This design was run with a modified .lib file in place of the original IHP SG13G2 PDK's. Gate delays, capacitances and power were changed (see the excerpt below), so these are not the results of the original IHP SG13G2. The PDK's .lef, .gds and wire RC files are unchanged.

### src/rtl/hv_pwm_intb_encode_sched.sv
// hv_pwm_intb_encode_sched: encodes HV interrupt level changes as PWM pulse-train frames on the INTB wire
module hv_pwm_intb_encode_sched #(
    parameter int PULSE_CYC   = 5,
    parameter int GAP_CYC     = 2,
    parameter int GUARD_CYC   = 12,
    parameter int REFRESH_CYC = 1024
) (
    input  logic i_clk,
    input  logic i_rst_n,
    input  logic i_en,
    input  logic i_intb_n,
    output logic o_hv_pwm_intb_n,
    output logic o_busy,
    output logic o_sent_intb_n,
    output logic o_frame_done
);
    localparam int MAXC = (PULSE_CYC > GAP_CYC)
        ? ((PULSE_CYC > GUARD_CYC) ? PULSE_CYC : GUARD_CYC)
        : ((GAP_CYC > GUARD_CYC) ? GAP_CYC : GUARD_CYC);
    localparam int CW = $clog2(MAXC + 1);
    localparam int RW = (REFRESH_CYC > 0) ? $clog2(REFRESH_CYC + 1) : 1;
    localparam logic [RW-1:0] RMAX = RW'((REFRESH_CYC > 0) ? REFRESH_CYC - 1 : 0);

    typedef enum logic [1:0] {IDLE, PULSE, GAP, GUARD} state_t;

    state_t state, state_nx;
    logic [CW-1:0] cyc_cnt, cyc_nx;
    logic [2:0] pulse_idx, pulse_nx;
    logic [RW-1:0] ref_cnt, ref_nx;
    logic code, code_nx, sent_nx, resend, resend_nx, valid, valid_nx, done_nx, init;
    logic change, refresh, trig, last_pulse;

    // frame trigger terms; init holds off triggers for the single cycle before the post-reset guard
    always_comb begin
        change     = (i_intb_n != o_sent_intb_n) || resend;
        refresh    = (REFRESH_CYC != 0) && (ref_cnt == RMAX);
        trig       = (state == IDLE) && !init && i_en && (change || refresh);
        last_pulse = pulse_idx == (code ? 3'd3 : 3'd0);
    end

    // next-state and counter logic; valid marks a frame that has not been aborted
    always_comb begin
        state_nx  = state;
        cyc_nx    = cyc_cnt;
        pulse_nx  = pulse_idx;
        code_nx   = code;
        sent_nx   = o_sent_intb_n;
        resend_nx = resend;
        valid_nx  = valid;
        done_nx   = 1'b0;
        ref_nx    = !i_en ? '0
                  : (state == IDLE && !init && ref_cnt != RMAX) ? ref_cnt + 1'b1 : ref_cnt;
        case (state)
            IDLE: begin
                if (init) begin
                    state_nx = GUARD;
                    cyc_nx   = '0;
                end else if (trig) begin
                    state_nx  = PULSE;
                    cyc_nx    = '0;
                    pulse_nx  = '0;
                    code_nx   = i_intb_n;
                    sent_nx   = i_intb_n;
                    resend_nx = 1'b0;
                    valid_nx  = 1'b1;
                    ref_nx    = '0;
                end
            end
            PULSE: begin
                if (!i_en) begin
                    state_nx  = GUARD;
                    cyc_nx    = '0;
                    resend_nx = 1'b1;
                    valid_nx  = 1'b0;
                end else if (cyc_cnt == CW'(PULSE_CYC - 1)) begin
                    state_nx = last_pulse ? GUARD : GAP;
                    cyc_nx   = '0;
                    pulse_nx = pulse_idx + 3'd1;
                end else begin
                    cyc_nx = cyc_cnt + 1'b1;
                end
            end
            GAP: begin
                if (!i_en) begin
                    state_nx  = GUARD;
                    cyc_nx    = '0;
                    resend_nx = 1'b1;
                    valid_nx  = 1'b0;
                end else if (cyc_cnt == CW'(GAP_CYC - 1)) begin
                    state_nx = PULSE;
                    cyc_nx   = '0;
                end else begin
                    cyc_nx = cyc_cnt + 1'b1;
                end
            end
            GUARD: begin
                if (cyc_cnt == CW'(GUARD_CYC - 1)) begin
                    state_nx = IDLE;
                    cyc_nx   = '0;
                    done_nx  = valid;
                    valid_nx = 1'b0;
                end else begin
                    cyc_nx = cyc_cnt + 1'b1;
                end
            end
            default: state_nx = IDLE;
        endcase
    end

    // state and output registers; the line is high exactly while the FSM sits in PULSE
    always_ff @(posedge i_clk or negedge i_rst_n) begin
        if (!i_rst_n) begin
            state           <= IDLE;
            init            <= 1'b1;
            cyc_cnt         <= '0;
            pulse_idx       <= '0;
            ref_cnt         <= '0;
            code            <= 1'b0;
            resend          <= 1'b0;
            valid           <= 1'b0;
            o_sent_intb_n   <= 1'b1;
            o_frame_done    <= 1'b0;
            o_hv_pwm_intb_n <= 1'b0;
        end else begin
            state           <= state_nx;
            init            <= 1'b0;
            cyc_cnt         <= cyc_nx;
            pulse_idx       <= pulse_nx;
            ref_cnt         <= ref_nx;
            code            <= code_nx;
            resend          <= resend_nx;
            valid           <= valid_nx;
            o_sent_intb_n   <= sent_nx;
            o_frame_done    <= done_nx;
            o_hv_pwm_intb_n <= (state_nx == PULSE);
        end
    end

    assign o_busy = (state != IDLE);
endmodule
### config.mk
export PLATFORM = ihp-sg13g2
export DESIGN_NAME = hv_pwm_intb_encode_sched
export DESIGN_NICKNAME = d
export VERILOG_FILES = /design/src/rtl/hv_pwm_intb_encode_sched.sv
export SDC_FILE = /design/constraint.sdc
export NUM_CORES = 1
export LEC_CHECK = 0
export ABC_AREA = 1
export ABC_CLOCK_PERIOD_IN_PS = 800
export BUFFER_PORTS_ARGS = -buffer_cell sg13g2_buf_2
export CAP_MARGIN = 20
export CORE_MARGIN = 30
export CORE_UTILIZATION = 45
export CTS_BUF_LIST = sg13g2_buf_4
export DETAILED_ROUTE_END_ITERATION = 12
export LIB_FILES = /design/modified/sg13g2_stdcell_typ_1p20V_25C.lib
export PLACE_DENSITY = 0.62
export SYNTH_ARGS = -nofsm -noshare
export SYNTH_HDL_FRONTEND = slang
export SYNTH_SLANG_ARGS = --single-unit
### constraint.sdc
create_clock -name i_clk -period 0.8 [get_ports i_clk]
set_input_delay 0.16 -clock i_clk [delete_from_list [all_inputs] [get_ports i_clk]]
set_output_delay 0.16 -clock i_clk [all_outputs]
set_load 0.01 [all_outputs]
### ihp-sg13g2_excerpts/config.mk
# Excerpt of ihp-sg13g2/config.mk
# The design's config.mk overrides what is set with ?=.
export DONT_USE_CELLS += \
sg13g2_lgcp_1 \
sg13g2_sighold \
sg13g2_slgcp_1 \
sg13g2_dfrbp_2
export MIN_ROUTING_LAYER    ?= Metal2
export MAX_ROUTING_LAYER    ?= Metal5
### ihp-sg13g2_excerpts/tech.lef
# Excerpt of ihp-sg13g2/lef/sg13g2_tech.lef
LAYER Metal2
  TYPE ROUTING ;
  DIRECTION VERTICAL ;
  PITCH 0.48 ;
  WIDTH 0.20 ;
END Metal2
LAYER Metal3
  TYPE ROUTING ;
  DIRECTION HORIZONTAL ;
  PITCH 0.42 ;
  WIDTH 0.20 ;
END Metal3
LAYER Metal4
  TYPE ROUTING ;
  DIRECTION VERTICAL ;
  PITCH 0.48 ;
  WIDTH 0.20 ;
END Metal4
LAYER Metal5
  TYPE ROUTING ;
  DIRECTION HORIZONTAL ;
  PITCH 0.42 ;
  WIDTH 0.20 ;
END Metal5
# Excerpt of ihp-sg13g2/lef/sg13g2_stdcell.lef
SITE CoreSite
  CLASS CORE ;
  SIZE 0.48 BY 3.78 ;
END CoreSite
### ihp-sg13g2_excerpts/setRC.tcl
# Excerpt of ihp-sg13g2/setRC.tcl
# Resistance in kohm and capacitance in pF, per um of wire. Final timing uses extracted values instead.
set_layer_rc -layer Metal2 -resistance 2.53519E-03 -capacitance 1.69121E-04
set_layer_rc -layer Metal3 -resistance 1.54329E-03 -capacitance 1.82832E-04
set_layer_rc -layer Metal4 -resistance 6.31424E-04 -capacitance 1.66454E-04
set_layer_rc -layer Metal5 -resistance 6.84051E-04 -capacitance 8.57431E-05
set_wire_rc -signal -resistance 2.07259E-03 -capacitance 1.73072E-04
set_wire_rc -clock -resistance 2.48603E-03 -capacitance 1.44812E-04
### ihp-sg13g2_excerpts/modified/cells.lib
/* modified .lib (not the original values) */
/* An excerpt, not the whole library; the values are the modified ones that the flow read. It holds,
   for a selection of cell families, the type with the most total area after synthesis of run 1. It
   also covers part of the worst setup path after synthesis of run 1. Some of that path's arcs have
   their delay table, with only the index points near the path's slews and loads. Where several
   tables fit an arc's edges, the slowest sets its delay; tables that set no delay on this path are
   left out. The other tables are samples, cut to their first index points. Other cells, attributes
   and tables are omitted. */
/* /design/modified/sg13g2_stdcell_typ_1p20V_25C.lib (modified) */
library (sg13g2_stdcell_typ_1p20V_25C) {
  delay_model : table_lookup;
  capacitive_load_unit (1,pf);
  leakage_power_unit : "1pW";
  time_unit : "1ns";
  voltage_unit : "1V";
  input_threshold_pct_fall : 50;
  input_threshold_pct_rise : 50;
  nom_voltage : 1.2;
  output_threshold_pct_fall : 50;
  output_threshold_pct_rise : 50;
  slew_lower_threshold_pct_fall : 20;
  slew_lower_threshold_pct_rise : 20;
  slew_upper_threshold_pct_fall : 80;
  slew_upper_threshold_pct_rise : 80;
  power_lut_template (POWER_7x7ds1) {
    variable_1 : input_transition_time;
    variable_2 : total_output_net_capacitance;
  }
  lu_table_template (TIMING_DELAY_7x7ds1) {
    variable_1 : input_net_transition;
    variable_2 : total_output_net_capacitance;
  }
  power_lut_template (passive_POWER_7x1ds1) {
    variable_1 : input_transition_time;
  }
  cell (sg13g2_a21oi_1) {
    area : 9.072;
    cell_leakage_power : 96.1607;
    pin (Y) {
      direction : "output";
      function : "!((A1*A2)+B1)";
      timing () {
        related_pin : "B1";
        timing_sense : negative_unate;
        timing_type : combinational;
        when : "(A1 * !A2)";
        cell_fall (TIMING_DELAY_7x7ds1) {
          index_1 ("0.0186, 0.0966");
          index_2 ("0.001, 0.0234, 0.039");
          values ( \
            "0.0193672, 0.0646872, 0.0948996", \
            "0.0383222, 0.104855, 0.137705" \
          );
        }
      }
    }
    pin (A1) {
      direction : "input";
      capacitance : 0.00262211;
      rise_capacitance : 0.00259775;
      fall_capacitance : 0.00264647;
    }
    pin (A2) {
      direction : "input";
      capacitance : 0.00265306;
      rise_capacitance : 0.00269336;
      fall_capacitance : 0.00261275;
    }
    pin (B1) {
      direction : "input";
      capacitance : 0.00250411;
      rise_capacitance : 0.00256546;
      fall_capacitance : 0.00244278;
    }
  }
  cell (sg13g2_and3_1) {
    area : 12.7008;
    cell_leakage_power : 190.661;
    pin (X) {
      direction : "output";
      function : "(A*B*C)";
      timing () {
        related_pin : "A";
        timing_sense : positive_unate;
        timing_type : combinational;
        cell_rise (TIMING_DELAY_7x7ds1) {
          index_1 ("0.0186, 0.0966");
          index_2 ("0.001, 0.0234");
          values ( \
            "0.0584353, 0.10758", \
            "0.079105, 0.128582" \
          );
        }
      }
    }
    pin (A) {
      direction : "input";
      capacitance : 0.00180036;
      rise_capacitance : 0.00179531;
      fall_capacitance : 0.00180541;
    }
    pin (B) {
      direction : "input";
      capacitance : 0.00178523;
      rise_capacitance : 0.00181514;
      fall_capacitance : 0.00175533;
    }
    pin (C) {
      direction : "input";
      capacitance : 0.00179096;
      rise_capacitance : 0.00182939;
      fall_capacitance : 0.00175253;
    }
  }
  cell (sg13g2_dfrbpq_1) {
    area : 48.9888;
    cell_leakage_power : 576.883;
    pin (Q) {
      direction : "output";
      function : "IQ";
      timing () {
        related_pin : "CLK";
        timing_sense : non_unate;
        timing_type : rising_edge;
        cell_rise (TIMING_DELAY_7x7ds1) {
          index_1 ("0.0186, 0.0966, 0.174");
          index_2 ("0.001, 0.0234");
          values ( \
            "0.118797, 0.168383", \
            "0.147351, 0.197374", \
            "0.16686, 0.21679" \
          );
        }
      }
    }
    pin (CLK) {
      direction : "input";
      capacitance : 0.00216035;
      rise_capacitance : 0.00231609;
      fall_capacitance : 0.00197865;
      internal_power () {
        rise_power (passive_POWER_7x1ds1) {
          index_1 ("0.0186, 0.0966, 0.174");
          values ( \
            "0.00740136, 0.00714254, 0.00716022" \
          );
        }
      }
    }
    pin (D) {
      direction : "input";
      capacitance : 0.0011073;
      rise_capacitance : 0.00109943;
      fall_capacitance : 0.00111518;
    }
    pin (RESET_B) {
      direction : "input";
      capacitance : 0.00396759;
      rise_capacitance : 0.00397534;
      fall_capacitance : 0.00396114;
    }
    ff (IQ,IQN) {
      clear : "RESET_B'";
      clocked_on : "CLK";
      next_state : "D";
    }
  }
  cell (sg13g2_inv_1) {
    area : 5.4432;
    cell_leakage_power : 49.7725;
    pin (Y) {
      direction : "output";
      function : "!(A)";
      internal_power () {
        related_pin : "A";
        rise_power (POWER_7x7ds1) {
          index_1 ("0.0186, 0.0966");
          index_2 ("0.001, 0.0234, 0.039");
          values ( \
            "0.000971757, 0.00124962, 0.0012458", \
            "0.000971469, 0.00109494, 0.00114401" \
          );
        }
      }
    }
    pin (A) {
      direction : "input";
      capacitance : 0.00260938;
      rise_capacitance : 0.00265647;
      fall_capacitance : 0.0025623;
    }
  }
  cell (sg13g2_inv_2) {
    area : 7.2576;
    pin (Y) {
      direction : "output";
      function : "!(A)";
      timing () {
        related_pin : "A";
        timing_sense : negative_unate;
        timing_type : combinational;
        cell_rise (TIMING_DELAY_7x7ds1) {
          index_1 ("0.0186, 0.0966, 0.174");
          index_2 ("0.001, 0.0468, 0.078");
          values ( \
            "0.011802, 0.0556394, 0.0841823", \
            "0.0222179, 0.0836326, 0.11332", \
            "0.0272755, 0.105669, 0.138919" \
          );
        }
      }
    }
    pin (A) {
      direction : "input";
      capacitance : 0.00516414;
      rise_capacitance : 0.00525652;
      fall_capacitance : 0.00507175;
    }
  }
  cell (sg13g2_nand2_1) {
    area : 7.2576;
    cell_leakage_power : 89.3702;
    pin (Y) {
      direction : "output";
      function : "!(A*B)";
      internal_power () {
        related_pin : "B";
        rise_power (POWER_7x7ds1) {
          index_1 ("0.0186, 0.0966, 0.174");
          index_2 ("0.001, 0.0234");
          values ( \
            "0.0022826, 0.00245524", \
            "0.00210409, 0.00229595", \
            "0.00224022, 0.00222379" \
          );
        }
      }
    }
    pin (A) {
      direction : "input";
      capacitance : 0.00256848;
      rise_capacitance : 0.0026056;
      fall_capacitance : 0.00253136;
    }
    pin (B) {
      direction : "input";
      capacitance : 0.00265053;
      rise_capacitance : 0.00275547;
      fall_capacitance : 0.00254558;
    }
  }
  cell (sg13g2_nand2_2) {
    area : 10.8864;
    pin (Y) {
      direction : "output";
      function : "!(A*B)";
      timing () {
        related_pin : "A";
        timing_sense : negative_unate;
        timing_type : combinational;
        cell_fall (TIMING_DELAY_7x7ds1) {
          index_1 ("0.0186, 0.0966");
          index_2 ("0.001, 0.0468");
          values ( \
            "0.015545, 0.0719527", \
            "0.027252, 0.0951356" \
          );
        }
      }
    }
    pin (A) {
      direction : "input";
      capacitance : 0.00497654;
      rise_capacitance : 0.00505896;
      fall_capacitance : 0.00489414;
    }
    pin (B) {
      direction : "input";
      capacitance : 0.00508469;
      rise_capacitance : 0.00529756;
      fall_capacitance : 0.00487182;
    }
  }
  cell (sg13g2_nand3_1) {
    area : 9.072;
    pin (Y) {
      direction : "output";
      function : "!(A*B*C)";
      timing () {
        related_pin : "B";
        timing_sense : negative_unate;
        timing_type : combinational;
        cell_fall (TIMING_DELAY_7x7ds1) {
          index_1 ("0.0186, 0.0966, 0.174");
          index_2 ("0.001, 0.0234");
          values ( \
            "0.0298563, 0.10564", \
            "0.0444085, 0.124916", \
            "0.0540047, 0.142582" \
          );
        }
      }
    }
    pin (A) {
      direction : "input";
      capacitance : 0.002563;
      rise_capacitance : 0.00259501;
      fall_capacitance : 0.00253098;
    }
    pin (B) {
      direction : "input";
      capacitance : 0.00267845;
      rise_capacitance : 0.00277227;
      fall_capacitance : 0.00258462;
    }
    pin (C) {
      direction : "input";
      capacitance : 0.00265146;
      rise_capacitance : 0.00275922;
      fall_capacitance : 0.0025437;
    }
  }
  cell (sg13g2_nor2_1) {
    area : 7.2576;
    cell_leakage_power : 58.8757;
    pin (Y) {
      direction : "output";
      function : "!(A+B)";
    }
    pin (A) {
      direction : "input";
      capacitance : 0.00231092;
      rise_capacitance : 0.00228926;
      fall_capacitance : 0.00233258;
    }
    pin (B) {
      direction : "input";
      capacitance : 0.00221849;
      rise_capacitance : 0.00227451;
      fall_capacitance : 0.00216246;
    }
  }
  cell (sg13g2_nor2_2) {
    area : 10.8864;
    pin (Y) {
      direction : "output";
      function : "!(A+B)";
      timing () {
        related_pin : "A";
        timing_sense : negative_unate;
        timing_type : combinational;
        cell_rise (TIMING_DELAY_7x7ds1) {
          index_1 ("0.0186, 0.0966, 0.174");
          index_2 ("0.001, 0.0234, 0.039");
          values ( \
            "0.0330915, 0.0892105, 0.12731", \
            "0.0526916, 0.114994, 0.153763", \
            "0.0626559, 0.135013, 0.176043" \
          );
        }
      }
    }
    pin (A) {
      direction : "input";
      capacitance : 0.00441052;
      rise_capacitance : 0.00437578;
      fall_capacitance : 0.00444527;
    }
    pin (B) {
      direction : "input";
      capacitance : 0.00425928;
      rise_capacitance : 0.00437085;
      fall_capacitance : 0.00414771;
    }
  }
  cell (sg13g2_o21ai_1) {
    area : 9.072;
    cell_leakage_power : 193.759;
    pin (Y) {
      direction : "output";
      function : "!((A1+A2)*B1)";
      timing () {
        related_pin : "A1";
        timing_sense : negative_unate;
        timing_type : combinational;
        cell_rise (TIMING_DELAY_7x7ds1) {
          index_1 ("0.0186, 0.0966, 0.174");
          index_2 ("0.001, 0.0234, 0.039");
          values ( \
            "0.035426, 0.118522, 0.175422", \
            "0.0505346, 0.135697, 0.192746", \
            "0.0603585, 0.150395, 0.207653" \
          );
        }
      }
    }
    pin (A1) {
      direction : "input";
      capacitance : 0.00306811;
      rise_capacitance : 0.0031524;
      fall_capacitance : 0.00298382;
    }
    pin (A2) {
      direction : "input";
      capacitance : 0.00303995;
      rise_capacitance : 0.00321006;
      fall_capacitance : 0.00286983;
    }
    pin (B1) {
      direction : "input";
      capacitance : 0.00292076;
      rise_capacitance : 0.00300265;
      fall_capacitance : 0.00283887;
    }
  }
  cell (sg13g2_tiehi) {
    area : 7.2576;
    cell_leakage_power : 68.518;
    pin (L_HI) {
      direction : "output";
      function : "1";
    }
  }
  cell (sg13g2_xnor2_1) {
    area : 14.5152;
    cell_leakage_power : 220.087;
    pin (Y) {
      direction : "output";
      function : "!(A^B)";
      timing () {
        related_pin : "A";
        timing_sense : non_unate;
        timing_type : combinational;
        cell_rise (TIMING_DELAY_7x7ds1) {
          index_1 ("0.0186, 0.0966, 0.174");
          index_2 ("0.001, 0.0234");
          values ( \
            "0.0353575, 0.12117", \
            "0.0532596, 0.142079", \
            "0.0643807, 0.160139" \
          );
        }
      }
    }
    pin (A) {
      direction : "input";
      capacitance : 0.00607153;
      rise_capacitance : 0.00610738;
      fall_capacitance : 0.00603569;
    }
    pin (B) {
      direction : "input";
      capacitance : 0.00549537;
      rise_capacitance : 0.00551838;
      fall_capacitance : 0.00547237;
    }
  }
}
The following results are with the modified .lib, not the original.
== Word level (Yosys, flattened, before mapping) ==
Index checks and enable logic that the tools add are counted.
Word-level totals
  register bits: 27
  bits in latches: 0
  RAM bits: 0
  ROM bits: 0
  bits of input ports: 4
  output and inout bits: 4
  logic and storage cells: 88
  memories: 0
Operators by class
  add/sub/neg operators: 3
  multiply operators: 0
  div/mod/pow operators: 0
  magnitude comparators: 0
  eq/ne operators: 18
  shift operators: 0
  multiplexer cells: 39
  bitwise gates (word level): 1
  reductions and logical operators: 16
Operators with widths (count)
  2-to-1 mux 11 bit: 5
  2-to-1 mux 4 bit: 7
  2-to-1 mux 2 bit: 8
  case mux 4 bit (4 select lines): 1
  2-to-1 mux 3 bit: 4
  inequality test 2 bit (second input constant): 6
  adder 11 x 1 -> 11 bit (second input constant): 1
  equality test 11 x 10 -> 1 bit (second input constant): 1
  inequality test 11 x 10 -> 1 bit (second input constant): 1
  2-to-1 mux 1 bit: 10
  case mux 2 bit (4 select lines): 1
  AND reduction 4 bit: 2
  case mux 3 bit (2 select lines): 1
  nonzero test 2 bit: 3
  AND reduction 5 bit: 1
  adder 4 x 1 -> 4 bit (second input constant): 1
  equality test 2 x 1 -> 1 bit (second input constant): 2
  equality test 2 bit (second input constant): 2
  equality test 4 x 1 -> 1 bit (second input constant): 1
  equality test 4 x 3 -> 1 bit (second input constant): 1
  equality test 4 bit (second input constant): 1
  logical AND 1 bit: 4
  adder 3 x 1 -> 3 bit (second input constant): 1
  equality test 3 x 2 -> 1 bit: 1
  other kinds (10): 11

== Longest topological paths before layout ==
Gate-level depths: netlist of run 1.
  depth in word-level cells: 8
  depth in mapped cells: 11

== Least setup slack after synthesis of run 1 ==
No wires, ideal clock.
  kind: register to register
  from: reg ref_cnt[5]
  to: reg o_sent_intb_n
  library setup time: 0.092 ns
  data arrival time: 0.475 ns
  required time: 0.708 ns
  slack: 0.234 ns
  cell stages (with the launch flop): 12
  cell sequence: dfrbpq_1 nand2_2 nor2_2 nand3_1 nand2_1 nand2_2 inv_2 nand2_2 inv_2 nand2_2 inv_1 a21oi_1
Between the ends
  cells in the longest elaborated chain, start to end: 4
Ends and longest elaborated chain
  from (decl): RTL line 29  | logic [RW-1:0] ref_cnt, ref_nx;
  from (signal assigned): RTL line 129  | ref_cnt <= ref_nx;
  equality test 11 x 10 -> 1 bit: RTL line 36  | refresh = (REFRESH_CYC != 0) && (ref_cnt == RMAX);
  logical OR 1 bit: RTL line 37  | trig = (state == IDLE) && !init && i_en && (change || refresh);
  logical AND 1 bit: RTL line 37
  AND reduction 3 bit (no line)
  to (signal assigned): RTL line 133  | o_sent_intb_n <= sent_nx;
  to (decl): RTL line 14  | output logic o_sent_intb_n,
No other way between the ends.
A chain may end at the register's enable or synchronous reset.

== Worst setup path in the final report of run 1 ==
  from: reg ref_cnt[5]
  to: reg ref_cnt[6]
Between the ends
  cells in the longest elaborated chain, start to end: 7
  elaborated cells on any way between the ends: 11
  classes of those cells: add/sub: 1; eq/ne: 2; mux: 5; reduce/logical: 3
Ends and longest elaborated chain
  parallel branches: the longest is 6 deep, another holds adder 11 x 1 -> 11 bit
  2-to-1 mux 11 bit (*): RTL line 53  | case (state)
  via ref_nx[6]: RTL line 29
Mark *: on every way through the listed nets, which the timed path passes.

== The excerpt's cells in the synthesized netlist of run 1 ==
Cells by type
  dfrbpq_1: count 27, total area 1322.7 µm²
  nand2_1: count 29, total area 210.5 µm²
  nand3_1: count 22, total area 199.6 µm²
  inv_1: count 31, total area 168.7 µm²
  o21ai_1: count 15, total area 136.1 µm²
  nand2_2: count 9, total area 98.0 µm²
  xnor2_1: count 4, total area 58.1 µm²
  and3_1: count 3, total area 38.1 µm²
  nor2_1: count 5, total area 36.3 µm²
  nor2_2: count 3, total area 32.7 µm²
  inv_2: count 4, total area 29.0 µm²
  a21oi_1: count 2, total area 18.1 µm²
  tiehi: count 1, total area 7.3 µm²
  types not in the excerpt (7): count 25, total area 252.2 µm²
  all cells: count 180, total area 2607.3 µm²

== Worst setup path after synthesis of run 1, arc by arc ==
No wires, ideal clock.
Launch
  kind: register to register
  launch clock arrival: 0.0000 ns
Arc by arc
  dfrbpq_1: pins CLK -> Q, transitions rise -> rise, input slew 0.0000 ns, load 0.0156 pF, arc delay 0.1443 ns
  nand2_2: pins B -> Y, transitions rise -> fall, input slew 0.0557 ns, load 0.0044 pF, arc delay 0.0296 ns
  nor2_2: pins A -> Y, transitions fall -> rise, input slew 0.0175 ns, load 0.0055 pF, arc delay 0.0442 ns
  nand3_1: pins B -> Y, transitions rise -> fall, input slew 0.0347 ns, load 0.0102 pF, arc delay 0.0644 ns
  nand2_1: pins A -> Y, transitions fall -> rise, input slew 0.0614 ns, load 0.0051 pF, arc delay 0.0269 ns
  nand2_2: pins A -> Y, transitions rise -> fall, input slew 0.0219 ns, load 0.0101 pF, arc delay 0.0274 ns
  inv_2: pins A -> Y, transitions fall -> rise, input slew 0.0239 ns, load 0.0077 pF, arc delay 0.0191 ns
  nand2_2: pins A -> Y, transitions rise -> fall, input slew 0.0159 ns, load 0.0175 pF, arc delay 0.0353 ns
  inv_2: pins A -> Y, transitions fall -> rise, input slew 0.0350 ns, load 0.0138 pF, arc delay 0.0273 ns
  nand2_2: pins A -> Y, transitions rise -> fall, input slew 0.0251 ns, load 0.0054 pF, arc delay 0.0220 ns
  inv_1: pins A -> Y, transitions fall -> rise, input slew 0.0168 ns, load 0.0026 pF, arc delay 0.0162 ns
  a21oi_1: pins B1 -> Y, transitions rise -> fall, input slew 0.0122 ns, load 0.0011 pF, arc delay 0.0180 ns
At the end point
  data arrival time: 0.4746 ns
  required time: 0.7084 ns
  slack: 0.2338 ns

The following results are with the modified .lib, not the original.
==> results.env, run 1 <==
LEAKAGEPOWER_nW=228
GLOBAL_ROUTE.OVERFLOW_TOTAL=0
WORST_SETUP_PATH_START_KIND='register'
FINALWEIGHTEDCONGESTION=0.472
SETUP-VIOLATIONS-FINAL=0
YOSYS_REGISTER_BITS=27
FF2FF_SETUP_SLACK_NS=0.11
FINALWIRELENGTH_UM=3850
MOSTFREQUENTLAYOUTCELL='sg13g2_inv_1'
TIMING.SETUP.CRITICAL_PATH_CLASS='register to register'
MAX_FANOUT_VIOLATION_COUNT=0
POST_DETAILED_ROUTE_COUNT_OF_ANTENNA_VIOLATING_NETS=0
GRT_USE_TOTAL_PCT=3.17
MAPPEDNETLISTNETS=184
SYNTH_AREA_PER_CELL_UM2=14.5
REPORT.FINAL.HOLD_VIOL_COUNT=0
PRE_CTS_SLACK_NS=0.0874
DIE_W_UM=136
SETUP_REPAIR_AFTER_GLOBAL_ROUTING_MISSED_ITS_MARGIN='false'
PERIOD_UTILIZATION_POST_ROUTE_PCT=86.6
NETLIST_TOP_CELLS_AREA='sg13g2_dfrbpq_1, sg13g2_nand2_1, sg13g2_nand3_1'
PLACED_CELLS_INCL_TAPS=192
OUTCOME='finished, final reports clean'
RELSLEWSLACK_PCT=93.7
FP-ROW-COUNT=20
SYNTH_TOP_CELL_AREA_SHARE_PCT=50.7
FINALMAXSLEWVIOLATIONS=0
CTS_TREE='done'
ROUTE.DETAILED.VIAS_PER_INST=5.85
LARGEST_NET_DEGREE_AT_THE_START_OF_GLOBAL_ROUTING=9
CLK_PATH_BUF_DEPTH=2
FINAL-INSTANCE-COUNT-EXCL-FILL=198
CTS_SETUP_BUFFERS=0
SETUP_WS_FINAL_NS=0.107
FIRST_PASS_ITERS=4
MOST_USED_CELLS_IN_THE_LAYOUT_EXCLUDING_FILL_AND_TAP_CELLS='sg13g2_inv_1, sg13g2_nand2_1, sg13g2_dfrbpq_1'
FINALNETCOUNT=203
REMAINING_DRC_ERRORS=0
ROUTED-VIA-COUNT=1158
DIE_AREA_UM2=18500
MAX_SLEW.WORST_PIN.SLEW_NS=0.158
ROUTED_WIRE_LENGTH_PER_INSTANCE_UM=19.4
SYNTH.LARGEST_AREA_CELL='sg13g2_dfrbpq_1'
MAXCAPVIOLCOUNT=0
SYNTHESIS.YOSYS.WARNINGS=1
GRT_FIRST_PASS_WIRELENGTH_UM=6490
CRIT_FANOUT=6
POST-DP-HPWL_UM=3040
YOSYSSEQAREASHARE_PCT=50.7
FINALCRITICALPERIOD_NS=0.693
CTSHTREEMAXLEVEL=2
WORST_ENDPOINT_DATA_ARRIVAL_TIME_NS=0.76
CLK_LATENCY_NS=0.15
POST_CTS.RESIZED_INSTANCES=0
WORST_EP_REQUIRED_TIME_NS=0.87
IR_DROP_mV=12.2
POSTLAYOUTCOREUTIL_PCT=48.6
CORE_AREA_UM2=5730
POST_SYNTH_INSTANCE_AREA_UM2=2610
INITIALDRTVIOLATIONCOUNT=56
SYN_TO_FINAL_GROWTH_PCT=6.82
MAXCLOCKFREQUENCY_GHz=1.44
NUMCLOCKSINKS=27
MIN_PATH_TYPE='input port to register'
FIRST_GLOBAL_VIAS=1164
FP.DIEH_UM=136
START_UTIL_PCT=45.5
CTS.ROOT.BUFFER_CELL='sg13g2_buf_4'
CTS_BUFS_INSERTED=5
TNS_NS=0
CLOCK_SKEW_NS=0.00383
PLACE.PORT_BUFFERS=7
WORSTSETUPENDPOINTTYPE='register'
POWER_DENSITY_nW_PER_UM2=1020
SYNTHCELLS=180
INSERTEDDIODECOUNT=0
TAP-CELL-COUNT=0
FLOORPLAN.IO_PINS=8
DRIVE_ABOVE_1_SHARE_PCT=15.7
NUMBER_OF_ANTENNA_VIOLATIONS_AT_THE_FIRST_CHECK_IN_GLOBAL_ROUTING=0
SYNTH.DISTINCT_CELLS=20
CTS-HOLD-FIX-BUFFERS=0
WORST_SETUP_HOLD_PATH_CLK_SLEW_NS=0.03
per-stage QoR:
stage	hold WS, ns	area [um^2]	total power, mW
2_1_floorplan	0.182	2610	2.21
6_report	0.125	2790	2.84
5_1_grt	0.118	2790	3.06
4_1_cts	0.117	2790	2.86
3_3_place_gp	0.193	2710	2.42
3_5_place_dp	0.194	2710	2.45
per-layer routing:
layer	global-route usage [%]	vias to the layer above	routed length, um
Metal5	0	-	0
Metal4	0	0	59
Metal3	5.11	19	1620
Metal2	7.89	518	2160
Metal1	-	621	-
cells by family (layout without fill, tap and decap cells):
| group | Yosys count | in the layout | synth area share [%] |
|---|---|---|---|
| other cells | 1 | 1 | 0.278 |
| simple gates | 93 | 93 | 31.9 |
| compound gates | 18 | 18 | 6.40 |
| buf+inv | 37 | 55 | 8.42 |
| flops | 27 | 27 | 50.7 |
| xor+xnor | 4 | 4 | 2.23 |
worst paths after layout:
kind	cells past startpoint	startpoint	to
min in group asynchronous	1	i_rst_n	cyc_cnt[1]$_DFFE_PN0P_
max in group asynchronous	2	i_rst_n	pulse_idx[1]$_DFFE_PN0P_
max	12	ref_cnt[5]$_DFF_PN0_	ref_cnt[6]$_DFF_PN0_
min reg2reg	2	ref_cnt[10]$_DFF_PN0_	ref_cnt[10]$_DFF_PN0_
max reg2reg	12	ref_cnt[5]$_DFF_PN0_	ref_cnt[6]$_DFF_PN0_
min	3	i_intb_n	code$_DFFE_PN0P_
area by class of cell:
cell class	instances	area, um^2
fill	339	2950
clock inverter	1	5.44
timing repair buffer	12	99.8
inverter	37	220
sequential	27	1320
tie	1	7.26
multi-input combinational	115	1060
clock buffer	5	72.6
cell usage after synthesis:
cell type,n
sg13g2_inv_1,31
sg13g2_nand2_1,29
sg13g2_dfrbpq_1,27
sg13g2_nand3_1,22
sg13g2_nand2b_1,15
sg13g2_o21ai_1,15
sg13g2_nand2_2,9
sg13g2_nor2_1,5
sg13g2_inv_2,4
sg13g2_nand4_1,4
sg13g2_xnor2_1,4
sg13g2_and3_1,3
sg13g2_nor2_2,3
sg13g2_a21oi_1,2
sg13g2_inv_4,2
sg13g2_a21o_1,1
sg13g2_nand3b_1,1
sg13g2_nor3_1,1
sg13g2_nor3_2,1
sg13g2_tiehi,1
registers in the layout (all words and copies together) (netlist names), 2 cells and up:
signal,cells
cyc_cnt,4
state,2
pulse_idx,3
ref_cnt,11
worst max-delay path: stages (launching register included):
cell and delay, ns:
sg13g2_dfrbpq_1 0.17, sg13g2_nand2_2 0.03, sg13g2_nor2_2 0.05, sg13g2_nand3_1 0.07
sg13g2_nand2_1 0.03, sg13g2_nand2_2 0.03, sg13g2_inv_2 0.02, sg13g2_nand2_2 0.04
sg13g2_nand2_2 0.03, sg13g2_inv_4 0.02, sg13g2_buf_1 0.07, sg13g2_nand3_1 0.03
sg13g2_inv_1 0.02
power by group:
part,switching [mW],internal [mW]
combinational,0.501,0.347
sequential,0.109,1.48
clock,0.251,0.150
(Power assumes the default switching activity.)
==> inputs of run 2 (changes only) <==
--- a/config.mk
+++ b/config.mk
@@ -15,6 +15,7 @@
 export DETAILED_ROUTE_END_ITERATION = 12
 export LIB_FILES = /design/modified/sg13g2_stdcell_typ_1p20V_25C.lib
 export PLACE_DENSITY = 0.62
+export RECOVER_POWER = 100
 export SYNTH_ARGS = -nofsm -noshare
 export SYNTH_HDL_FRONTEND = slang
 export SYNTH_SLANG_ARGS = --single-unit
The following results are with the modified .lib, not the original.
==> run 2 against run 1 <==
Net effect:
- setup slack got worse by 0.019 ns
- routed wire length decreased by 0.31%
- fmax decreased by 2.7%
- hold slack improved by 0.0045 ns
- first-iteration DRC count decreased by 5.4%
- sequential power about the same
- register-to-register slack got worse by 0.02 ns
- clock power about the same
- die area unchanged
- largest cell class unchanged
==> results.env, run 2 (synthesis results as in run 1) <==
OUTCOME='finished, final reports clean'  # unchanged
CRITICAL_PATH.REG2REG.STARTPOINT='state[1]$_DFF_PN0_'  # was ref_cnt[5]$_DFF_PN0_
SETUP_REPAIR_AFTER_GLOBAL_ROUTING_MISSED_ITS_MARGIN='false'  # unchanged
FINAL.FILL_COUNT=343  # was 339
CTS.ROOT.BUFFER_CELL='sg13g2_buf_4'  # unchanged
GLOBAL_ROUTE.OVERFLOW_TOTAL=0  # unchanged
HOLD_PATH.STARTPOINT='i_intb_n'  # unchanged
TAP-CELL-COUNT=0  # unchanged
LARGEST_REGISTER_FF_COUNT=11  # unchanged
HOLD_DEPTH=3  # unchanged
FINALWIRELENGTH_UM=3830  # was 3850 um
FINALCRITICALPERIOD_NS=0.712  # was 0.693 ns
SUM_OF_INTERNAL_SWITCHING_AND_LEAKAGE_POWER_mW=2.81  # was 2.84 mW
IR_DROP_mV=10.3  # was 12.2 mV
DRIVE_ABOVE_1_SHARE_PCT=8.59  # was 15.7%
ROUTE.DETAILED.VIAS_PER_INST=5.76  # was 5.85
MOST_USED_CELLS_IN_THE_LAYOUT_EXCLUDING_FILL_AND_TAP_CELLS='sg13g2_inv_1, sg13g2_nand2_1, sg13g2_dfrbpq_1'  # unchanged
WORST_SETUP_PATH_START_KIND='register'  # unchanged
DIE_AREA_UM2=18500  # unchanged
WORST_SETUP_HOLD_PATH_CLK_SLEW_NS=0.04  # was 0.03 ns
LARGEST_NET_DEGREE_AT_THE_START_OF_GLOBAL_ROUTING=9  # unchanged
REPORT.FINAL.HOLD_VIOL_COUNT=0  # unchanged
SLOWEST_DELAY_NS=0.15  # was 0.17 ns
MIN_PATH_TYPE='input port to register'  # unchanged
SETUP_WS_FINAL_NS=0.0878  # was 0.107 ns
MOSTFREQUENTLAYOUTCELL='sg13g2_inv_1'  # unchanged
MAXCLOCKFREQUENCY_GHz=1.40  # was 1.44 GHz
FP-ROW-COUNT=20  # unchanged
REGISTERS.TOP_BY_FF_COUNT='ref_cnt'  # unchanged
SEQ_AREA_UM2=1320  # unchanged
PERIOD_UTILIZATION_POST_ROUTE_PCT=89.0  # was 86.6%
INSERTEDDIODECOUNT=0  # unchanged
CTS-HOLD-FIX-BUFFERS=0  # unchanged
GRT_USE_TOTAL_PCT=3.17  # unchanged
ROUTED-VIA-COUNT=1141  # was 1158
MULTI_INPUT_AREA_UM2=1030  # was 1060 um^2
CRITICAL_PATH.CELL_CHAIN='nor2_1 -> inv_1 -> buf_2'  # was nand2_2 -> nor2_2 -> nand3_1 -> nand2_1 -> nand2_2 -> inv_2 -> nand2_2 -> nand2_2 -> inv_4 -> buf_1 -> nand3_1 -> inv_1
ROUTED_WIRE_LENGTH_PER_INSTANCE_UM=19.4  # about the same
SYN_TO_FINAL_GROWTH_PCT=5.15  # was 6.82%
MAX_SLEW.WORST_PIN.SLEW_NS=0.211  # was 0.158 ns
CLK_PATH_BUF_DEPTH=2  # unchanged
MAX_FANOUT_VIOLATION_COUNT=0  # unchanged
FP.DIEH_UM=136  # unchanged
WORSTSETUPENDPOINTTYPE='output pin'  # was register
WORST_EP_REQUIRED_TIME_NS=0.64  # was 0.87 ns
POST_DETAILED_ROUTE_COUNT_OF_ANTENNA_VIOLATING_NETS=0  # unchanged
LEAKAGEPOWER_nW=230  # was 228 nW
PLACE.PORT_BUFFERS=7  # unchanged
GRT_FIRST_PASS_WIRELENGTH_UM=6490  # unchanged
NUMBER_OF_ANTENNA_VIOLATIONS_AT_THE_FIRST_CHECK_IN_GLOBAL_ROUTING=0  # unchanged
FINALNETCOUNT=203  # unchanged
TIMING.HOLD.WORST_ENDPOINT='code$_DFFE_PN0P_'  # unchanged
START_UTIL_PCT=45.5  # unchanged
SETUP-VIOLATIONS-FINAL=0  # unchanged
CORE_AREA_UM2=5730  # unchanged
PRE_CTS_SLACK_NS=0.0874  # unchanged
CLK_LATENCY_NS=0.15  # about the same
POST-DP-HPWL_UM=3040  # unchanged
CRIT_FANOUT=5  # was 6
WORST_ENDPOINT_DATA_ARRIVAL_TIME_NS=0.55  # was 0.76 ns
INITIALDRTVIOLATIONCOUNT=53  # was 56
FIRST_PASS_ITERS=4  # unchanged
CTS_BUFS_INSERTED=5  # unchanged
CLOCK_SKEW_NS=0.00321  # was 0.00383 ns
CTS_SETUP_BUFFERS=0  # unchanged
MAXCAPVIOLCOUNT=0  # unchanged
POSTLAYOUTCOREUTIL_PCT=47.8  # was 48.6%
CTSHTREEMAXLEVEL=2  # unchanged
FF2FF_SETUP_SLACK_NS=0.09  # was 0.11 ns
DEPTH_OF_THE_WORST_REGISTER_TO_REGISTER_PATH=10  # was 12
CRITICAL_PATH.REG2REG.ENDPOINT='ref_cnt[7]$_DFF_PN0_'  # was ref_cnt[6]$_DFF_PN0_
WORST_PATH_MAX_DELAY_CELL='sg13g2_dfrbpq_1'  # unchanged
FLOORPLAN.IO_PINS=8  # unchanged
DIE_W_UM=136  # unchanged
POST_CTS.RESIZED_INSTANCES=0  # unchanged
TIMING.SETUP.CRITICAL_PATH_CLASS='register to output pin'  # was register to register
RELSLEWSLACK_PCT=91.6  # was 93.7%
TOP_FLOP_REGS='ref_cnt x11, cyc_cnt x4, pulse_idx x3'  # unchanged
FINALWEIGHTEDCONGESTION=0.472  # unchanged
POWER_DENSITY_nW_PER_UM2=1020  # about the same
FINALMAXSLEWVIOLATIONS=0  # unchanged
TNS_NS=0  # unchanged
CTS_TREE='done'  # unchanged
FIRST_GLOBAL_VIAS=1164  # unchanged
NUMCLOCKSINKS=27  # unchanged
REMAINING_DRC_ERRORS=0  # unchanged
==> run 2: routing by layer <==
layer	up-vias	wire length [um]	GRT usage, %
Metal1	623	-	-
Metal4	0	57	0
Metal5	-	0	0
Metal3	18	1620	5.11
Metal2	500	2150	7.89
==> run 2: critical path: cells and delay by family (launching register included) <==
family / cells / cell delay, ns
flops: 1 / 0.15
simple gates: 1 / 0.11
buf+inv: 2 / 0.14
==> run 2: how the worst max path moves through the flow <==
stage	start	to	slack, ns	depth (start not counted)
2_1_floorplan	ref_cnt[5]$_DFF_PN0_	o_sent_intb_n$_DFFE_PN1P_	0.23	11
6_report	state[1]$_DFF_PN0_	o_busy	0.09	3
3_5_place_dp	i_intb_n	ref_cnt[4]$_DFF_PN0_	0.09	12
3_3_place_gp	i_intb_n	ref_cnt[6]$_DFF_PN0_	0.11	12
4_1_cts	ref_cnt[5]$_DFF_PN0_	ref_cnt[4]$_DFF_PN0_	0.11	12
5_1_grt	cyc_cnt[0]$_DFFE_PN0P_	o_hv_pwm_intb_n$_DFF_PN0_	0.02	8
==> run 2: layout make-up <==
| class | count | share of cell area, % |
|---|---|---|
| clock buffer | 5 | 2.65 |
| clock inverter | 1 | 0.199 |
| inverter | 37 | 7.61 |
| multi-input combinational | 115 | 37.7 |
| sequential | 27 | 48.2 |
| tie | 1 | 0.265 |
| timing repair buffer | 12 | 3.38 |
==> run 2: power breakdown <==
| group | total, mW | switching [mW] | internal (mW) |
|---|---|---|---|
| Combinational | 0.821 | 0.486 | 0.335 |
| Clock | 0.400 | 0.249 | 0.150 |
| Sequential | 1.59 | 0.104 | 1.48 |
==> run 2: per-stage QoR <==
| step | cell area [um^2] | instances | hold WS (ns) |
|---|---|---|---|
| floorplan | 2610 | 180 | 0.182 |
| global placement | 2710 | 192 | 0.193 |
| detailed placement | 2710 | 192 | 0.194 |
| CTS | 2790 | 198 | 0.117 |
| global route | 2740 | 198 | 0.124 |
| finish | 2740 | 198 | 0.130 |
==> inputs of run 3 (changes only) <==
==> constraint.sdc (replaced) <==
create_clock -name i_clk -period 0.8 [get_ports i_clk]
set_input_delay 0.04 -clock i_clk [delete_from_list [all_inputs] [get_ports i_clk]]
set_output_delay 0.04 -clock i_clk [all_outputs]
set_load 0.01 [all_outputs]
The following results are with the modified .lib, not the original.
==> run 3 against run 2 <==
Net effect:
- clock power fell by 2%
- non-clock buffer count increased by 1
- fmax fell by 4.2%
==> results.env, run 3 (synthesis results as in run 1) <==
WORST_EP_REQUIRED_TIME_NS=0.86  # was 0.64 ns
PERIOD_UTILIZATION_POST_ROUTE_PCT=92.9  # was 89.0%
REMAINING_DRC_ERRORS=0  # unchanged
POST_DETAILED_ROUTE_COUNT_OF_ANTENNA_VIOLATING_NETS=0  # unchanged
CRITICAL-PATH-TOP-DELAY-FAMILY='buffers and inverters'  # was flip-flops
GRT_USE_TOTAL_PCT=3.10  # was 3.17%
CRIT_FANOUT=5  # unchanged
LARGEST_NET_DEGREE_AT_THE_START_OF_GLOBAL_ROUTING=9  # unchanged
FINALMAXSLEWVIOLATIONS=0  # unchanged
CLK_PATH_BUF_DEPTH=2  # unchanged
WORST_SETUP_HOLD_PATH_CLK_SLEW_NS=0.03  # was 0.04 ns
CTS_TREE='done'  # unchanged
CTS_SETUP_BUFFERS=0  # unchanged
PLACE.PORT_BUFFERS=7  # unchanged
SYN_TO_FINAL_GROWTH_PCT=6.47  # was 5.15%
GLOBAL_ROUTE.OVERFLOW_TOTAL=0  # unchanged
DIE_AREA_UM2=18500  # unchanged
NUMCLOCKSINKS=27  # unchanged
CRIT_TOP_CELL='sg13g2_nand2_2'
FINALWEIGHTEDCONGESTION=0.470  # was 0.472
CRITICAL_PATH.CELL_CHAIN='dlygate4sd3_1 -> buf_1 -> xnor2_1 -> nor2_1 -> nand2_1 -> nand2_2 -> inv_2 -> nand2_2 -> nand2_2 -> inv_4 -> buf_2 -> and3_1'  # was nor2_1 -> inv_1 -> buf_2
RELSLEWSLACK_PCT=93.3  # was 91.6%
DIE_W_UM=136  # unchanged
FP.DIEH_UM=136  # unchanged
GRT_FIRST_PASS_WIRELENGTH_UM=6280  # was 6490 um
SETUP_REPAIR_AFTER_GLOBAL_ROUTING_MISSED_ITS_MARGIN='false'  # unchanged
REGISTERS.TOP_BY_FF_COUNT='ref_cnt'  # unchanged
ROUTED-VIA-COUNT=1136  # was 1141
FINAL.FILL_COUNT=355  # was 343
CTS.ROOT.BUFFER_CELL='sg13g2_buf_4'  # unchanged
TIMING.SETUP.CRITICAL_PATH_CLASS='input port to register'  # was register to output pin
START_UTIL_PCT=45.5  # unchanged
LARGEST_REGISTER_FF_COUNT=11  # unchanged
TOP_FLOP_REGS='ref_cnt x11, cyc_cnt x4, pulse_idx x3'  # unchanged
MIN_PATH_TYPE='input port to register'  # unchanged
MAXCAPVIOLCOUNT=0  # unchanged
REPORT.FINAL.HOLD_VIOL_COUNT=0  # unchanged
HOLD-WORST-SLACK_NS=0.0527  # was 0.130 ns
MOST_USED_CELLS_IN_THE_LAYOUT_EXCLUDING_FILL_AND_TAP_CELLS='sg13g2_inv_1, sg13g2_nand2_1, sg13g2_dfrbpq_1'  # unchanged
MAX_FANOUT_VIOLATION_COUNT=0  # unchanged
CORE_AREA_UM2=5730  # unchanged
ROUTED_WIRE_LENGTH_PER_INSTANCE_UM=19.3  # was 19.4 um
WORST_PATH_MAX_DELAY_CELL='sg13g2_dlygate4sd3_1'  # was sg13g2_dfrbpq_1
SETUP-VIOLATIONS-FINAL=0  # unchanged
CLOCK_SKEW_NS=0.00395  # was 0.00321 ns
MAXCLOCKFREQUENCY_GHz=1.35  # was 1.40 GHz
FIRST_GLOBAL_VIAS=1162  # was 1164
POST-DP-HPWL_UM=3010  # was 3040 um
WORST_SETUP_PATH_START_KIND='input port'  # was register
INSERTEDDIODECOUNT=0  # unchanged
INITIALDRTVIOLATIONCOUNT=49  # was 53
CLK_LATENCY_NS=0.15  # about the same
FINALWIRELENGTH_UM=3850  # was 3830 um
FF2FF_SETUP_SLACK_NS=0.09  # about the same
IR_DROP_mV=9.75  # was 10.3 mV
TAP-CELL-COUNT=0  # unchanged
MOSTFREQUENTLAYOUTCELL='sg13g2_inv_1'  # unchanged
SLOWEST_DELAY_NS=0.29  # was 0.15 ns
DRIVE_ABOVE_1_SHARE_PCT=10.6  # was 8.59%
TNS_NS=0  # unchanged
NUMBER_OF_ANTENNA_VIOLATIONS_AT_THE_FIRST_CHECK_IN_GLOBAL_ROUTING=0  # unchanged
LEAKAGEPOWER_nW=225  # was 230 nW
WORSTPATHBUFFERINVERTERCOUNT=5  # was 2
POWER_DENSITY_nW_PER_UM2=1010  # was 1020 nW/um^2
MAX_SLEW.WORST_PIN.SLEW_NS=0.169  # was 0.211 ns
FIRST_PASS_ITERS=4  # unchanged
CTSHTREEMAXLEVEL=2  # unchanged
WORSTSETUPENDPOINTTYPE='register'  # was output pin
WORST_ENDPOINT_DATA_ARRIVAL_TIME_NS=0.81  # was 0.55 ns
CTS_BUFS_INSERTED=5  # unchanged
ROUTE.DETAILED.VIAS_PER_INST=5.71  # was 5.76
FLOORPLAN.IO_PINS=8  # unchanged
FINALNETCOUNT=204  # was 203
FP-ROW-COUNT=20  # unchanged
OUTCOME='finished, final reports clean'  # unchanged
FINALCRITICALPERIOD_NS=0.743  # was 0.712 ns
run 3: repair_timing:
item                       CTS  global route
gates resized for setup      0             1
hold buffers                 1             0
setup endpoints to repair    0             4
hold endpoints to repair     1             0
run 3: power by group:
part | switching (mW) | internal [mW] | total (mW)
Sequential | 0.110 | 1.48 | 1.59
Clock | 0.243 | 0.150 | 0.393
Combinational | 0.476 | 0.340 | 0.817
run 3: stage by stage:
step / setup slack, ns / power [mW] / instance area [um^2] / utilization, % / std cells
global placement: 0.122 / 2.42 / 2710 / 47.2 / 192
detailed placement: 0.0873 / 2.44 / 2710 / 47.2 / 192
global route: 0.0151 / 3.01 / 2780 / 48.4 / 199
floorplan: 0.234 / 2.21 / 2610 / - / 180
CTS: 0.0283 / 2.85 / 2800 / 48.9 / 199
finish: 0.0569 / 2.80 / 2780 / 48.4 / 199
run 3: area by class of cell:
class	instances	area (um^2)	area share, %
clock inverter	1	5.44	0.196
timing repair buffer	13	109	3.92
multi-input combinational	115	1040	37.6
inverter	37	216	7.78
clock buffer	5	72.6	2.61
sequential	27	1320	47.6
tie	1	7.26	0.261
run 3: layer usage:
| metal | up-vias | routed length (um) | GRT usage [%] |
|---|---|---|---|
| Metal1 | 626 | - | - |
| Metal2 | 489 | 2110 | 7.73 |
| Metal3 | 19 | 1650 | 4.98 |
| Metal4 | 2 | 76 | 0 |
| Metal5 | - | 11 | 0 |
run 3: worst reg2reg max path, stage delays in order, from the launching register on:
cell	delay, ns
sg13g2_dfrbpq_1	0.16
sg13g2_nand2_1	0.04
sg13g2_nor2_1	0.07
sg13g2_nand3_1	0.09
sg13g2_nand2_1	0.03
sg13g2_nand2_2	0.03
sg13g2_inv_2	0.02
sg13g2_nand2_2	0.03
sg13g2_nand2_2	0.03
sg13g2_inv_4	0.02
sg13g2_buf_2	0.07
sg13g2_and3_1	0.05
run 3: path summary, 6_finish.rpt:
kind	start	cells past startpoint	end
min reg2reg	ref_cnt[10]$_DFF_PN0_	2	ref_cnt[10]$_DFF_PN0_
min	i_en	3	ref_cnt[9]$_DFF_PN0_
max	i_intb_n	12	ref_cnt[2]$_DFF_PN0_
max in group asynchronous	i_rst_n	2	o_sent_intb_n$_DFFE_PN1P_
min in group asynchronous	i_rst_n	1	cyc_cnt[1]$_DFFE_PN0P_
max reg2reg	ref_cnt[6]$_DFF_PN0_	11	ref_cnt[2]$_DFF_PN0_
